File: src/rtl/gate_mux_exerciser.sv
// Self-test sequencer for the 5-switch gate-select/LED block: walks all 32 switch
// vectors, samples the synchronised LED after a settle interval and scores it.
module gate_mux_exerciser #(
    parameter int SETTLE_CYCLES = 4,
    parameter int ERR_W         = 6
) (
    input  logic             clk,
    input  logic             rst_n,
    input  logic             start,
    input  logic             led_in,
    output logic [4:0]       sw_out,
    output logic             busy,
    output logic             done,
    output logic             pass,
    output logic [ERR_W-1:0] err_count,
    output logic             first_fail_valid,
    output logic [4:0]       first_fail_vec
);

    localparam int SETTLE_W = $clog2(SETTLE_CYCLES + 1);

    typedef enum logic [1:0] {
        ST_IDLE  = 2'd0,
        ST_DRIVE = 2'd1,
        ST_CHECK = 2'd2,
        ST_DONE  = 2'd3
    } state_t;

    state_t             state_reg;
    state_t             state_next;
    logic [4:0]         vector_reg;
    logic [SETTLE_W-1:0] settle_reg;
    logic [4:0]         sw_out_reg;
    logic [ERR_W-1:0]   err_count_reg;
    logic [ERR_W-1:0]   err_count_next;
    logic               first_fail_valid_reg;
    logic [4:0]         first_fail_vec_reg;
    logic               led_meta_reg;
    logic               led_s_reg;

    logic [31:0]        expected_lut;
    logic               settle_last;
    logic               last_vector;
    logic               mismatch;

    // Gate function selected by sw[4:2] on inputs a=sw[0], b=sw[1].
    function automatic logic gate_model(input logic [4:0] vec);
        logic a;
        logic b;
        logic y;
        a = vec[0];
        b = vec[1];
        case (vec[4:2])
            3'd0:    y = ~(a & b);
            3'd1:    y = a & b;
            3'd2:    y = ~(a | b);
            3'd3:    y = a | b;
            3'd4:    y = a ^ b;
            3'd5:    y = ~(a ^ b);
            3'd6:    y = a;
            default: y = ~a;
        endcase
        return y;
    endfunction

    // Constant truth table over all 32 switch vectors.
    genvar gi;
    generate
        for (gi = 0; gi < 32; gi++) begin : g_lut
            assign expected_lut[gi] = gate_model(5'(gi));
        end
    endgenerate

    assign settle_last = (settle_reg == SETTLE_W'(SETTLE_CYCLES - 1));
    assign last_vector = (vector_reg == 5'd31);
    assign mismatch    = (led_s_reg != expected_lut[sw_out_reg]);

    always_comb begin
        err_count_next = err_count_reg;
        if (mismatch && (err_count_reg != {ERR_W{1'b1}})) begin
            err_count_next = err_count_reg + ERR_W'(1);
        end
    end

    // led_in is asynchronous to clk; only the second flop is ever observed.
    always_ff @(posedge clk or negedge rst_n) begin
        if (!rst_n) begin
            led_meta_reg <= 1'b0;
            led_s_reg    <= 1'b0;
        end else begin
            led_meta_reg <= led_in;
            led_s_reg    <= led_meta_reg;
        end
    end

    always_ff @(posedge clk or negedge rst_n) begin
        if (!rst_n) begin
            state_reg <= ST_IDLE;
        end else begin
            state_reg <= state_next;
        end
    end

    always_comb begin
        state_next = state_reg;
        case (state_reg)
            ST_IDLE:  if (start) state_next = ST_DRIVE;
            ST_DRIVE: if (settle_last) state_next = ST_CHECK;
            ST_CHECK: state_next = last_vector ? ST_DONE : ST_DRIVE;
            ST_DONE:  if (start) state_next = ST_DRIVE;
            default:  state_next = ST_IDLE;
        endcase
    end

    always_comb begin
        busy = (state_reg == ST_DRIVE) || (state_reg == ST_CHECK);
        done = (state_reg == ST_DONE);
        pass = (state_reg == ST_DONE) && (err_count_reg == '0);
    end

    // sw_out only changes on run start and on leaving CHECK, so it is stable
    // for the whole DRIVE+CHECK window of each vector.
    always_ff @(posedge clk or negedge rst_n) begin
        if (!rst_n) begin
            vector_reg           <= 5'd0;
            settle_reg           <= '0;
            sw_out_reg           <= 5'd0;
            err_count_reg        <= '0;
            first_fail_valid_reg <= 1'b0;
            first_fail_vec_reg   <= 5'd0;
        end else begin
            case (state_reg)
                ST_IDLE, ST_DONE: begin
                    if (start) begin
                        vector_reg           <= 5'd0;
                        settle_reg           <= '0;
                        sw_out_reg           <= 5'd0;
                        err_count_reg        <= '0;
                        first_fail_valid_reg <= 1'b0;
                        first_fail_vec_reg   <= 5'd0;
                    end
                end
                ST_DRIVE: begin
                    settle_reg <= settle_reg + SETTLE_W'(1);
                end
                ST_CHECK: begin
                    err_count_reg <= err_count_next;
                    if (mismatch && !first_fail_valid_reg) begin
                        first_fail_valid_reg <= 1'b1;
                        first_fail_vec_reg   <= sw_out_reg;
                    end
                    if (last_vector) begin
                        sw_out_reg <= 5'd0;
                    end else begin
                        vector_reg <= vector_reg + 5'd1;
                        sw_out_reg <= vector_reg + 5'd1;
                        settle_reg <= '0;
                    end
                end
                default: begin
                end
            endcase
        end
    end

    assign sw_out           = sw_out_reg;
    assign err_count        = err_count_reg;
    assign first_fail_valid = first_fail_valid_reg;
    assign first_fail_vec   = first_fail_vec_reg;

endmodule

File: config.mk
export PLATFORM = ihp-sg13g2
export DESIGN_NAME = gate_mux_exerciser
export DESIGN_NICKNAME = d
export VERILOG_FILES = /design/src/rtl/gate_mux_exerciser.sv
export SDC_FILE = /design/constraint.sdc
export NUM_CORES = 1
export LEC_CHECK = 0
export ABC_AREA = 0
export BUFFER_PORTS_ARGS = -buffer_cell sg13g2_buf_2
export CORE_UTILIZATION = 60
export DETAILED_ROUTE_END_ITERATION = 8
export PLACE_DENSITY = 0.91
export SLEW_MARGIN = 10
export SYNTH_ARGS = -nofsm -noshare
export SYNTH_HDL_FRONTEND = slang
export SYNTH_SLANG_ARGS = --single-unit
File: constraint.sdc
create_clock -name clk -period 2.34 [get_ports clk]
set_clock_uncertainty 0.15 [all_clocks]
set_input_delay 0 -clock clk [delete_from_list [all_inputs] [get_ports clk]]
set_output_delay 0 -clock clk [all_outputs]
set_load 0.03 [all_outputs]
File: ihp-sg13g2_excerpts/config.mk
# Some lines of ihp-sg13g2/config.mk
# The design's config.mk overrides what is set with ?=.
export DONT_USE_CELLS += \
sg13g2_lgcp_1 \
sg13g2_sighold \
sg13g2_slgcp_1 \
sg13g2_dfrbp_2
export IO_PLACER_V ?= Metal2
export IO_PLACER_H ?= Metal3
export MIN_ROUTING_LAYER    ?= Metal2
export MAX_ROUTING_LAYER    ?= Metal5
File: ihp-sg13g2_excerpts/tech.lef
# Some lines of ihp-sg13g2/lef/sg13g2_tech.lef
LAYER Metal1
  TYPE ROUTING ;
  DIRECTION HORIZONTAL ;
  PITCH 0.42 ;
  WIDTH 0.16 ;
END Metal1
LAYER Metal2
  TYPE ROUTING ;
  DIRECTION VERTICAL ;
  PITCH 0.48 ;
  WIDTH 0.20 ;
END Metal2
LAYER Metal3
  TYPE ROUTING ;
  DIRECTION HORIZONTAL ;
  PITCH 0.42 ;
  WIDTH 0.20 ;
END Metal3
LAYER Metal4
  TYPE ROUTING ;
  DIRECTION VERTICAL ;
  PITCH 0.48 ;
  WIDTH 0.20 ;
END Metal4
LAYER Metal5
  TYPE ROUTING ;
  DIRECTION HORIZONTAL ;
  PITCH 0.42 ;
  WIDTH 0.20 ;
END Metal5
# Some lines of ihp-sg13g2/lef/sg13g2_stdcell.lef
SITE CoreSite
  CLASS CORE ;
  SIZE 0.48 BY 3.78 ;
END CoreSite
File: ihp-sg13g2_excerpts/setRC.tcl
# Some lines of ihp-sg13g2/setRC.tcl
# Resistance in kohm and capacitance in pF, per um of wire. Final timing uses extracted values instead.
set_layer_rc -layer Metal2 -resistance 2.53519E-03 -capacitance 1.69121E-04
set_layer_rc -layer Metal3 -resistance 1.54329E-03 -capacitance 1.82832E-04
set_layer_rc -layer Metal4 -resistance 6.31424E-04 -capacitance 1.66454E-04
set_layer_rc -layer Metal5 -resistance 6.84051E-04 -capacitance 8.57431E-05
set_wire_rc -signal -resistance 2.07259E-03 -capacitance 1.73072E-04
set_wire_rc -clock -resistance 2.48603E-03 -capacitance 1.44812E-04
File: ihp-sg13g2_excerpts/cells.lib
/* Excerpt of the cell library that the flow read, with its values unchanged. Cells: for some kinds
   of gate, the type with the most total area after synthesis (run 1). Some cells of the worst setup
   path after layout (run 1) are included. Some of that path's arcs have their delay table, with
   only the index points near the path's slews and loads. Further tables are examples, with their
   first few index points only. Everything else is left out. */
/* ihp-sg13g2/lib/sg13g2_stdcell_typ_1p20V_25C.lib */
library (sg13g2_stdcell_typ_1p20V_25C) {
  delay_model : table_lookup;
  capacitive_load_unit (1,pf);
  leakage_power_unit : "1pW";
  time_unit : "1ns";
  voltage_unit : "1V";
  input_threshold_pct_fall : 50;
  input_threshold_pct_rise : 50;
  nom_temperature : 25;
  nom_voltage : 1.2;
  output_threshold_pct_fall : 50;
  output_threshold_pct_rise : 50;
  slew_lower_threshold_pct_fall : 20;
  slew_lower_threshold_pct_rise : 20;
  slew_upper_threshold_pct_fall : 80;
  slew_upper_threshold_pct_rise : 80;
  operating_conditions (sg13g2_stdcell_typ_1p20V_25C) {
    process : 1;
    temperature : 25;
    voltage : 1.2;
  }
  power_lut_template (POWER_7x7ds1) {
    variable_1 : input_transition_time;
    variable_2 : total_output_net_capacitance;
  }
  lu_table_template (TIMING_DELAY_7x7ds1) {
    variable_1 : input_net_transition;
    variable_2 : total_output_net_capacitance;
  }
  power_lut_template (passive_POWER_7x1ds1) {
    variable_1 : input_transition_time;
  }
  cell (sg13g2_a21oi_2) {
    area : 14.5152;
    pin (Y) {
      direction : "output";
      function : "!((A1*A2)+B1)";
      timing () {
        related_pin : "A2";
        timing_sense : negative_unate;
        timing_type : combinational;
        cell_rise (TIMING_DELAY_7x7ds1) {
          index_1 ("0.0966, 0.174, 0.3294");
          index_2 ("0.001, 0.0468");
          values ( \
            "0.0785486, 0.218856", \
            "0.0945351, 0.246691", \
            "0.115043, 0.29586" \
          );
        }
      }
    }
    pin (A1) {
      direction : "input";
      capacitance : 0.00581304;
      rise_capacitance : 0.00575811;
      fall_capacitance : 0.00586796;
    }
    pin (A2) {
      direction : "input";
      capacitance : 0.00608028;
      rise_capacitance : 0.00617136;
      fall_capacitance : 0.0059892;
    }
    pin (B1) {
      direction : "input";
      capacitance : 0.00564011;
      rise_capacitance : 0.00578165;
      fall_capacitance : 0.00549856;
    }
  }
  cell (sg13g2_buf_1) {
    area : 7.2576;
    pin (X) {
      direction : "output";
      function : "A";
      timing () {
        related_pin : "A";
        timing_sense : positive_unate;
        timing_type : combinational;
        cell_fall (TIMING_DELAY_7x7ds1) {
          index_1 ("0.0186, 0.0966, 0.174");
          index_2 ("0.001, 0.0234, 0.039, 0.0648");
          values ( \
            "0.0526983, 0.107891, 0.142774, 0.200168", \
            "0.0854813, 0.142136, 0.177085, 0.234525", \
            "0.105421, 0.163464, 0.198522, 0.256115" \
          );
        }
      }
    }
    pin (A) {
      direction : "input";
      capacitance : 0.00226339;
      rise_capacitance : 0.00229273;
      fall_capacitance : 0.00223405;
    }
  }
  cell (sg13g2_dfrbpq_1) {
    area : 48.9888;
    cell_leakage_power : 510.516;
    pin (Q) {
      direction : "output";
      function : "IQ";
      timing () {
        related_pin : "CLK";
        timing_sense : non_unate;
        timing_type : rising_edge;
        cell_rise (TIMING_DELAY_7x7ds1) {
          index_1 ("0.0186, 0.0966");
          index_2 ("0.0234, 0.039, 0.0648");
          values ( \
            "0.221556, 0.264872, 0.336742", \
            "0.259702, 0.303134, 0.374646" \
          );
        }
      }
    }
    pin (CLK) {
      direction : "input";
      capacitance : 0.00276968;
      rise_capacitance : 0.00296935;
      fall_capacitance : 0.00253673;
      internal_power () {
        rise_power (passive_POWER_7x1ds1) {
          index_1 ("0.0186, 0.0966, 0.174");
          values ( \
            "0.0110468, 0.0106605, 0.0106869" \
          );
        }
      }
    }
    pin (D) {
      direction : "input";
      capacitance : 0.00141962;
      rise_capacitance : 0.00140953;
      fall_capacitance : 0.00142972;
    }
    pin (RESET_B) {
      direction : "input";
      capacitance : 0.00508666;
      rise_capacitance : 0.00509659;
      fall_capacitance : 0.00507838;
    }
    ff (IQ,IQN) {
      clear : "RESET_B'";
      clocked_on : "CLK";
      next_state : "D";
    }
  }
  cell (sg13g2_mux2_1) {
    area : 18.144;
    cell_leakage_power : 246.339;
    pin (X) {
      direction : "output";
      function : "(!S*A0)+(S*A1)";
    }
    pin (A0) {
      direction : "input";
      capacitance : 0.00278055;
      rise_capacitance : 0.00282301;
      fall_capacitance : 0.00273808;
    }
    pin (A1) {
      direction : "input";
      capacitance : 0.00288461;
      rise_capacitance : 0.0029269;
      fall_capacitance : 0.00284232;
    }
    pin (S) {
      direction : "input";
      capacitance : 0.00505031;
      rise_capacitance : 0.00509659;
      fall_capacitance : 0.00500403;
    }
  }
  cell (sg13g2_nand2b_1) {
    area : 9.072;
    pin (Y) {
      direction : "output";
      function : "!(!A_N*B)";
      timing () {
        related_pin : "B";
        timing_sense : negative_unate;
        timing_type : combinational;
        cell_fall (TIMING_DELAY_7x7ds1) {
          index_1 ("0.0966, 0.174, 0.3294");
          index_2 ("0.001, 0.0234, 0.039");
          values ( \
            "0.0611691, 0.167966, 0.232847", \
            "0.0754259, 0.198831, 0.266945", \
            "0.0940075, 0.24977, 0.326231" \
          );
        }
      }
    }
    pin (A_N) {
      direction : "input";
      capacitance : 0.00224218;
      rise_capacitance : 0.0022721;
      fall_capacitance : 0.00221226;
    }
    pin (B) {
      direction : "input";
      capacitance : 0.00302537;
      rise_capacitance : 0.00314371;
      fall_capacitance : 0.00290704;
    }
  }
  cell (sg13g2_nor2b_1) {
    area : 9.072;
    pin (Y) {
      direction : "output";
      function : "!(A+!B_N)";
      timing () {
        related_pin : "A";
        timing_sense : negative_unate;
        timing_type : combinational;
        cell_rise (TIMING_DELAY_7x7ds1) {
          index_1 ("0.0186, 0.0966");
          index_2 ("0.001, 0.0234, 0.039");
          values ( \
            "0.035322, 0.168088, 0.258256", \
            "0.0582541, 0.20336, 0.293643" \
          );
        }
      }
    }
    pin (A) {
      direction : "input";
      capacitance : 0.00292348;
      rise_capacitance : 0.00299738;
      fall_capacitance : 0.00284958;
    }
    pin (B_N) {
      direction : "input";
      capacitance : 0.00226593;
      rise_capacitance : 0.00229613;
      fall_capacitance : 0.00223574;
    }
  }
  cell (sg13g2_o21ai_1) {
    area : 9.072;
    cell_leakage_power : 126.64;
    pin (Y) {
      direction : "output";
      function : "!((A1+A2)*B1)";
      internal_power () {
        related_pin : "B1";
        rise_power (POWER_7x7ds1) {
          index_1 ("0.0186, 0.0966");
          index_2 ("0.001, 0.0234, 0.039");
          values ( \
            "0.00172614, 0.00224959, 0.00224182", \
            "0.00156982, 0.00200902, 0.00204874" \
          );
        }
      }
    }
    pin (A1) {
      direction : "input";
      capacitance : 0.00337155;
      rise_capacitance : 0.00346418;
      fall_capacitance : 0.00327892;
    }
    pin (A2) {
      direction : "input";
      capacitance : 0.0033406;
      rise_capacitance : 0.00352754;
      fall_capacitance : 0.00315366;
    }
    pin (B1) {
      direction : "input";
      capacitance : 0.00320963;
      rise_capacitance : 0.00329962;
      fall_capacitance : 0.00311964;
    }
  }
}
# The excerpt's cells in the synthesized netlist (run 1)
# synth_cells_by_type
cell,n,area_um2
dfrbpq_1,29,1420.7
o21ai_1,14,127.0
mux2_1,6,108.9
nor2b_1,7,63.5
nand2b_1,4,36.3
a21oi_2,1,14.5
buf_1,2,14.5
types not in the excerpt (20),77,776.6
total,140,2561.9

# Slew, load and delay along the final worst setup path (run 1)
# With extracted wires. A load is pins plus wire; the timer also models wire resistance, so a delay can differ from the table's value at that load.
# layout_path_start
path_kind,reg2reg
launch_clock_arrival_ns,0.2221
# layout_path_arcs
cell,arc,edge_in_out,wire_delay_in_ns,in_slew_ns,output_load_pF,cell_delay_ns,t_out_ns
dfrbpq_1,CLK -> Q,rise -> rise,0.0000,0.0458,0.0293,0.2511,0.4732
nand2b_1,B -> Y,rise -> fall,0.0001,0.1244,0.0294,0.2040,0.6773
a21oi_2,A2 -> Y,fall -> rise,0.0003,0.1811,0.0326,0.2009,0.8786
nor2_1,B -> Y,rise -> fall,0.0002,0.1663,0.0205,0.1379,1.0166
buf_1,A -> X,fall -> fall,0.0002,0.1067,0.0259,0.1503,1.1671
buf_1,A -> X,fall -> fall,0.0001,0.0868,0.0236,0.1381,1.3054
nor2b_1,A -> Y,fall -> rise,0.0003,0.0797,0.0056,0.0824,1.3881
mux2_1,A0 -> X,rise -> rise,0.0001,0.0726,0.0039,0.1111,1.4993
# layout_path_end
arrival_ns,1.4993
t_required_ns,2.2974
setup_slack_ns,0.7980

==> results of run 1 <==
-- placed cells by master, fill, tap and decap left out, drive strengths merged, types with 5 or more instances in the layout --
cell,synthesis,routed
buf,3,40
dfrbpq,29,29
o21ai,14,14
nor2,12,12
nand2,10,10
a21oi,9,9
nor2b,9,9
inv,5,8
mux2,7,7
and2,5,5
-- worst max-delay path by stage --
stage	endpoint	slack, ns	depth (start not counted)
final	first_fail_vec[2]	0.80	7
after global routing	first_fail_vec[4]	0.67	7
after CTS	first_fail_vec[2]	0.78	7
after detailed placement	first_fail_vec[2]	0.82	7
after global placement	err_count[4]	0.90	6
after floorplan	first_fail_vec[0]	0.89	6
-- metal layers --
layer,part of all wire [%],GRT usage (%),vias up
Metal5,0,0,-
Metal4,4.8,0.597,0
Metal3,41,9.50,44
Metal1,-,-,590
Metal2,54,17.4,496
-- worst max-delay path, delay by kind of cell (launching register included) --
family	cells	cell delay, ns
simple gates	3	0.42
buf+inv	2	0.29
flops	1	0.25
compound gates	1	0.20
mux	1	0.11
-- cell families (layout without fill, tap and decap cells) --
| group | after synthesis | after routing |
|---|---|---|
| AO/OA/AOI/OAI | 28 | 28 |
| XOR/XNOR | 7 | 7 |
| multiplexers | 7 | 7 |
| AND/OR/NAND/NOR | 61 | 61 |
| buffers and inverters | 8 | 51 |
| flip-flops | 29 | 29 |
-- final cells by class --
type | count | area share (%)
Timing Repair Buffer | 34 | 10.7
Inverter | 5 | 0.926
Clock buffer | 9 | 2.78
Multi-Input combinational cell | 103 | 36.6
Sequential cell | 29 | 48.4
Clock inverter | 3 | 0.556
-- timing repair --
action                    in CTS  in global routing
resized for setup              0                  0
hold buffers                   3                  0
hold endpoints to repair      13                  0
-- power by group --
group / internal, mW / total, mW / switching, mW
sequential: 0.757 / 0.803 / 0.0459
clock: 0.0789 / 0.188 / 0.109
combinational: 0.122 / 0.294 / 0.173
total: 0.958 / 1.29 / 0.328
==> impl_metrics.toml, run 1 <==
[detailed_routing]
drtIter0Drc = 77
metal2Wirelength_um = 2320
drtPass1Iterations = 4
wl_metal4_um = 204
wl_metal3_um = 1760
wirelength_um = 4290
num_vias = 1130
antenna_left = 0
via_per_inst = 6.17
drc = 0
wl_per_cell_um = 23.4

[setup_path]
start_kind = "register"
reg2reg_to = "first_fail_vec[2]"
ff2ff_path_depth = 7
critPathSlowestCell = "dfrbpq_1"
r2r_start = "state_reg[0]"
cpPeakStageDelay_ns = 0.25
cp-end-kind = "register"
cp_cell_sequence = "nand2b_1, a21oi_2, nor2_1, buf_1, buf_1, nor2b_1, mux2_1"
crit_start = "state_reg[0]"
required_ns = 2.30
critPathKind = "reg2reg"
r2r_slack_ns = 0.80
cp.arrival_ns = 1.50
crit_top_cell = "buf_1"
cp_max_fo = 8

[yosys]
synth_mux_area_share_pct = 5.03
netlist_area_um2 = 2560
ys_warn_count = 1
yosys-top-cells-count = "dfrbpq_1, o21ai_1, nor2_1"
ys_seq_area_share_pct = 55.5
synth_area_leaders = "dfrbpq_1, o21ai_1, mux2_1"
synth_top_area_share_pct = 55.5
synth_comb_area_leader = "simple AND/OR/NAND/NOR gates"
synth_xor_area_share_pct = 3.97
syn_inst = 140
ys.flop_type = "dfrbpq_1"
synth_top_area_cell = "dfrbpq_1"
synth_compound_area_share_pct = 10.9
post_synth_and_or_nand_nor_area_fraction_pct = 22.1
syn-num-nets = 144
synth.most_common_cell = "dfrbpq_1"
yosysUniqueCellTypes = 27
syn_avg_cell_area_um2 = 18.3
synth-seq-cells = 29

[cells_and_area]
layout.nets = 186
fin_util_pct = 75.0
largest_reg_flops = 6
multi_input_area_um2 = 1080
drive_gt1_share_pct = 19.7
num_antenna_cells = 0
area_delta_synth_final_pct = 14.7
regArea_um2 = 1420
final_cells = 183
fin_area_um2 = 2940
n_fill_cell = 168

[power]
leakagePower_nw = 78.6
p_per_area_nw_per_um2 = 438
ir_drop_mv = 2.79
power_mw = 1.29

[global_route]
grt-ovfl-total = 0
grt_max_degree = 9
grt_pass1_vias = 1161
grt.total_usage_pct = 6.61
grt_antenna_before_repair = 0
grt_pass1_wl_um = 6960

[timing]
slew_headroom_pct = 90.9
hold_slack_ns = 0.0477
maxSlewViolCount = 0
period_needed_ns = 1.54
setup_ws_ns = 0.798
tightestPinTransition_ns = 0.229
drv_fanout = 0
maxClockFrequency_ghz = 0.649
finalSetupViolCount = 0
hold_viol = 0
fin_setup_tns_ns = 0
finalCritPeriodShare_pct = 65.9
rsz0062_at_grt = "no"

[placement]
portBuffers = 23
dp_hpwl_um = 3230
placed_cells = 168
gp_congestion = 0.471
place_ws_ns = 0.817
place_area_um2 = 2790

[cts]
ctsLongestPathBuffers = 2
cts_tree = "built"
cts_root_buf = "buf_2"
cts_buffers = 9
clock-sinks = 29
h-tree-depth = 3
insertion_delay_ns = 0.23
cts_setup_buffers = 0
clk_pin_slew_ns = 0.05

[floorplan]
nWellTaps = 0
rows = 16
pin_count = 24
die_h_um = 100
die_area_um2 = 10100
start_util_pct = 65.4
die_x_um = 100
coreArea_um2 = 3920

[worst_hold_path]
whs_path_depth = 0
hp-class = "reg2reg"
hold_path.startpoint = "led_meta_reg"
worstHoldEndpoint = "led_s_reg"

[flow_run]
cap_violations = 0

[status]
status = "finished, final reports clean"
Note: power is estimated with default switching activity, not from simulation.
==> run 2: changes to the inputs <==
--- a/config.mk
+++ b/config.mk
@@ -7,9 +7,9 @@
 export LEC_CHECK = 0
 export ABC_AREA = 0
 export BUFFER_PORTS_ARGS = -buffer_cell sg13g2_buf_2
-export CORE_UTILIZATION = 60
+export CORE_UTILIZATION = 55
 export DETAILED_ROUTE_END_ITERATION = 8
-export PLACE_DENSITY = 0.91
+export PLACE_DENSITY = 0.85
 export SLEW_MARGIN = 10
 export SYNTH_ARGS = -nofsm -noshare
 export SYNTH_HDL_FRONTEND = slang
==> constraint.sdc (replaced) <==
create_clock -name clk -period 1.5 [get_ports clk]
set_clock_uncertainty 0.15 [all_clocks]
set_input_delay 0 -clock clk [delete_from_list [all_inputs] [get_ports clk]]
set_output_delay 0 -clock clk [all_outputs]
set_load 0.03 [all_outputs]
==> impl_metrics.toml, run 2 (same netlist as run 1, synthesis figures left out) <==
[global_route]
grt-ovfl-total = 0
grt_pass1_wl_um = 6990
grt_antenna_before_repair = 0
grt.total_usage_pct = 6.15
grt_pass1_vias = 1142
grt_max_degree = 9

[timing]
hold_viol = 0
maxSlewViolCount = 0
finalCritPeriodShare_pct = 95.1
period_needed_ns = 1.43
maxClockFrequency_ghz = 0.701
setup_ws_ns = 0.0731
drv_fanout = 0
finalSetupViolCount = 0
tightestPinTransition_ns = 0.230
fin_setup_tns_ns = 0
slew_headroom_pct = 90.8
rsz0062_at_grt = "no"

[floorplan]
die_area_um2 = 10700
die_x_um = 103
pin_count = 24
coreArea_um2 = 4350
nWellTaps = 0
rows = 17
start_util_pct = 58.9
die_h_um = 103

[cells_and_area]
num_antenna_cells = 0
mostFrequentLayoutCells = "buf_2, dfrbpq_1, o21ai_1"
layout.nets = 189
largest_reg_flops = 6
fin_util_pct = 68.2
n_fill_cell = 212
final_common_cell = "buf_2"
area_delta_synth_final_pct = 15.7
drive_gt1_share_pct = 21.0

[setup_path]
cp_max_fo = 8
cp.arrival_ns = 1.37
critPathKind = "reg2reg"
reg2reg_to = "err_count[4]"
cp-end-kind = "register"
required_ns = 1.44
r2r_slack_ns = 0.07
start_kind = "register"
ff2ff_path_depth = 6
r2r_start = "sw_out[0]"

[cts]
cts_root_buf = "buf_2"
ctsLongestPathBuffers = 2
clk_pin_slew_ns = 0.05
insertion_delay_ns = 0.23
h-tree-depth = 3
cts_buffers = 9
clock-sinks = 29
cts_tree = "built"

[power]
leakagePower_nw = 103
power_mw = 2.04
ir_drop_mv = 7.97
p_per_area_nw_per_um2 = 687

[detailed_routing]
wl_metal4_um = 143
num_vias = 1158
wl_per_cell_um = 23.0
metal2Wirelength_um = 2460
via_per_inst = 6.23
drtPass1Iterations = 4
routed.top_layer = "Metal4"
drtIter0Drc = 74
wl_metal3_um = 1670
wirelength_um = 4280
antenna_left = 0
drc = 0

[placement]
place_ws_ns = -0.0168
dp_hpwl_um = 3190
portBuffers = 23
gp_congestion = 0.455

[worst_hold_path]
whs_path_depth = 0
worstHoldEndpoint = "led_s_reg"
hold_path.startpoint = "led_meta_reg"
hp-class = "reg2reg"

[flow_run]
cap_violations = 0

[status]
status = "finished, final reports clean"
## run 2: changes by cell type in the layout (fill, tap and decap cells not counted), sizes merged
| cell | change |
|---|---|
| buf | +3 |
## run 2: area by class of cell
cell class	count	area [um^2]	area share (%)
multi-input cells	103	1080	36.3
flip-flops and latches	29	1420	47.9
repair buffers	37	343	11.6
clock inverters	3	16.3	0.551
clock buffers	9	81.6	2.75
inverters	5	27.2	0.918
## run 2: worst max path at each step
stage / startpoint / end / slack, ns / cells after the start
global route: sw_out[1] / err_count[4] / 0.02 / 6
detailed placement: sw_out[0] / err_count[4] / -0.02 / 6
finish: sw_out[0] / err_count[4] / 0.07 / 6
CTS: sw_out[0] / err_count[4] / 0.03 / 6
floorplan: sw_out[0] / first_fail_vec[0] / 0.05 / 6
global placement: sw_out[0] / err_count[2] / 0.13 / 6
## run 2: critical path: stages, from the launching register on
cell	delay (ns)
dfrbpq_1	0.23
xor2_1	0.13
a221oi_1	0.20
mux2_2	0.23
buf_2	0.12
and4_1	0.11
nor3_1	0.11
## run 2: timing repair
item | CTS | global route
hold endpoints to repair | 9 | 0
setup endpoints to repair | 1 | 2
gates resized for setup | 0 | 1
pin swaps | 1 | 1
hold buffers | 3 | 0
setup buffers | 1 | 0
## run 2: through the flow
stage / hold WS, ns / instances / area (um^2)
final: 0.0362 / 186 / 2960
after global routing: 0.0452 / 186 / 2960
after CTS: 0.0394 / 186 / 2960
after detailed placement: -0.0590 / 170 / 2810
after global placement: -0.0587 / 170 / 2810
after floorplan: -0.118 / 140 / 2560
## run 2: where the power goes
group          switching [mW]  internal (mW)
combinational           0.276          0.205
clock                   0.179          0.123
sequential             0.0736           1.18
## run 2: routing by layer
layer	global-route usage (%)	vias to the layer above
Metal5	0	-
Metal1	-	598
Metal3	8.12	28
Metal2	17.6	532
Metal4	0.184	0
==> run 3: changes to the inputs <==
--- a/config.mk
+++ b/config.mk
@@ -9,7 +9,7 @@
 export BUFFER_PORTS_ARGS = -buffer_cell sg13g2_buf_2
 export CORE_UTILIZATION = 55
 export DETAILED_ROUTE_END_ITERATION = 8
-export PLACE_DENSITY = 0.85
+export PLACE_DENSITY = 0.76
 export SLEW_MARGIN = 10
 export SYNTH_ARGS = -nofsm -noshare
 export SYNTH_HDL_FRONTEND = slang
==> impl_metrics.toml, run 3 (same netlist as run 1, synthesis figures left out) <==
[cts]
cts_tree = "built"
cts_root_buf = "buf_2"
h-tree-depth = 3
insertion_delay_ns = 0.23
cts_buffers = 9
clk_pin_slew_ns = 0.05
ctsLongestPathBuffers = 2
clock-sinks = 29

[detailed_routing]
via_per_inst = 6.13
wl_per_cell_um = 22.2
drtPass1Iterations = 4
num_vias = 1147
antenna_left = 0
drtIter0Drc = 53
drc = 0
wirelength_um = 4150

[cells_and_area]
fin_util_pct = 68.2
area_delta_synth_final_pct = 15.8
final_common_cell = "buf_2"
mostFrequentLayoutCells = "buf_2, dfrbpq_1, o21ai_1"
n_fill_cell = 204
drive_gt1_share_pct = 19.3
layout.nets = 190
num_antenna_cells = 0
largest_reg_flops = 6

[global_route]
grt_most_used_layer = "Metal2"
grt_util_metal2_pct = 16.2
use_metal4_pct = 0
grt_pass1_wl_um = 6830
grt_max_degree = 9
grt-ovfl-total = 0
grt_pass1_vias = 1122
grt_antenna_before_repair = 0
grtUsagemetal3_pct = 8.49
grt.total_usage_pct = 5.91

[timing]
period_needed_ns = 1.40
finalCritPeriodShare_pct = 93.5
slew_headroom_pct = 91.1
rsz0062_at_grt = "no"
drv_fanout = 0
hold_slack_ns = 0.0489
fin_setup_tns_ns = 0
tightestPinTransition_ns = 0.224
setup_ws_ns = 0.0973
hold_viol = 0
maxSlewViolCount = 0
maxClockFrequency_ghz = 0.713
finalSetupViolCount = 0

[setup_path]
critPathKind = "reg2reg"
start_kind = "register"
crit_start = "sw_out[0]"
cp_max_fo = 8
required_ns = 1.46
cp-end-kind = "register"
cp.arrival_ns = 1.36
r2r_start = "sw_out[0]"

[placement]
gp_congestion = 0.455
portBuffers = 23
place_ws_ns = 0.0822
dp_hpwl_um = 3170

[worst_hold_path]
hp-class = "reg2reg"
hold_path.startpoint = "led_meta_reg"

[status]
status = "finished, final reports clean"

[floorplan]
rows = 17
die_x_um = 103
coreArea_um2 = 4350
pin_count = 24
nWellTaps = 0
die_area_um2 = 10700
start_util_pct = 58.9
die_h_um = 103

[power]
p_seq_share_pct = 61.7
ir_drop_mv = 6.55
clockPowerShare_pct = 14.7
internal-power_mw = 1.51
p_sw_mw = 0.527
leakagePower_nw = 105
swShare_pct = 25.9
p_per_area_nw_per_um2 = 685
power_frac_comb_pct = 23.6

[flow_run]
cap_violations = 0
[run 3: changes by cell type in the layout (fill, tap and decap cells not counted), sizes merged]
cell  before  now
buf       43   44
[run 3: worst paths after layout]
check | end | cells after the start | slack, ns
setup / recovery | err_count[2] | 6 | 0.1
hold / removal | led_s_reg | 0 | 0.05
setup reg to reg | err_count[2] | 6 | 0.1
hold reg to reg | led_s_reg | 0 | 0.05
max in group asynchronous | state_reg[1] | 4 | 0.59
min in group asynchronous | vector_reg[1] | 2 | 0.21
[run 3: repair_timing]
| action | CTS | global route |
|---|---|---|
| setup buffers | 0 | 1 |
| endpoints found under the setup margin | 0 | 2 |
| resized for setup | 0 | 0 |
| hold buffers | 3 | 0 |
| endpoints found under the hold margin | 11 | 0 |
[run 3: critical path, stage by stage (launching register included)]
cell,delay (ns)
dfrbpq_1,0.23
xor2_1,0.12
a221oi_1,0.21
mux2_2,0.23
buf_1,0.13
a21o_1,0.15
o21ai_1,0.07
[run 3: metal layers]
layer / wire [um] / vias up / share of wire (%)
Metal4: 107 / 0 / 2.6
Metal5: 0 / - / 0
Metal2: 2390 / 513 / 58
Metal1: - / 605 / -
Metal3: 1650 / 29 / 40
[run 3: metrics by stage]
| step | area, um^2 | power [mW] | instances |
|---|---|---|---|
| floorplan | 2560 | 1.58 | 140 |
| global placement | 2810 | 1.72 | 171 |
| detailed placement | 2810 | 1.74 | 171 |
| CTS | 2960 | 2.04 | 186 |
| global route | 2970 | 2.14 | 187 |
| finish | 2970 | 2.03 | 187 |
[run 3: power by group through the flow]
stage | clock [mW] | sequential (mW) | combinational, mW
4_1_cts | 0.306 | 1.25 | 0.480
6_report | 0.298 | 1.25 | 0.480
3_5_place_dp | 0 | 1.27 | 0.474
5_1_grt | 0.346 | 1.26 | 0.532
2_1_floorplan | 0 | 1.28 | 0.307
3_3_place_gp | 0 | 1.26 | 0.456
[run 3: final cells by class]
| type | count | area, um^2 | share of cell area [%] |
|---|---|---|---|
| clock buffers | 9 | 81.6 | 2.75 |
| clock inverters | 3 | 16.3 | 0.550 |
| inverters | 5 | 27.2 | 0.917 |
| multi-input cells | 103 | 1080 | 36.3 |
| flip-flops and latches | 29 | 1420 | 47.9 |
| repair buffers | 38 | 345 | 11.6 |
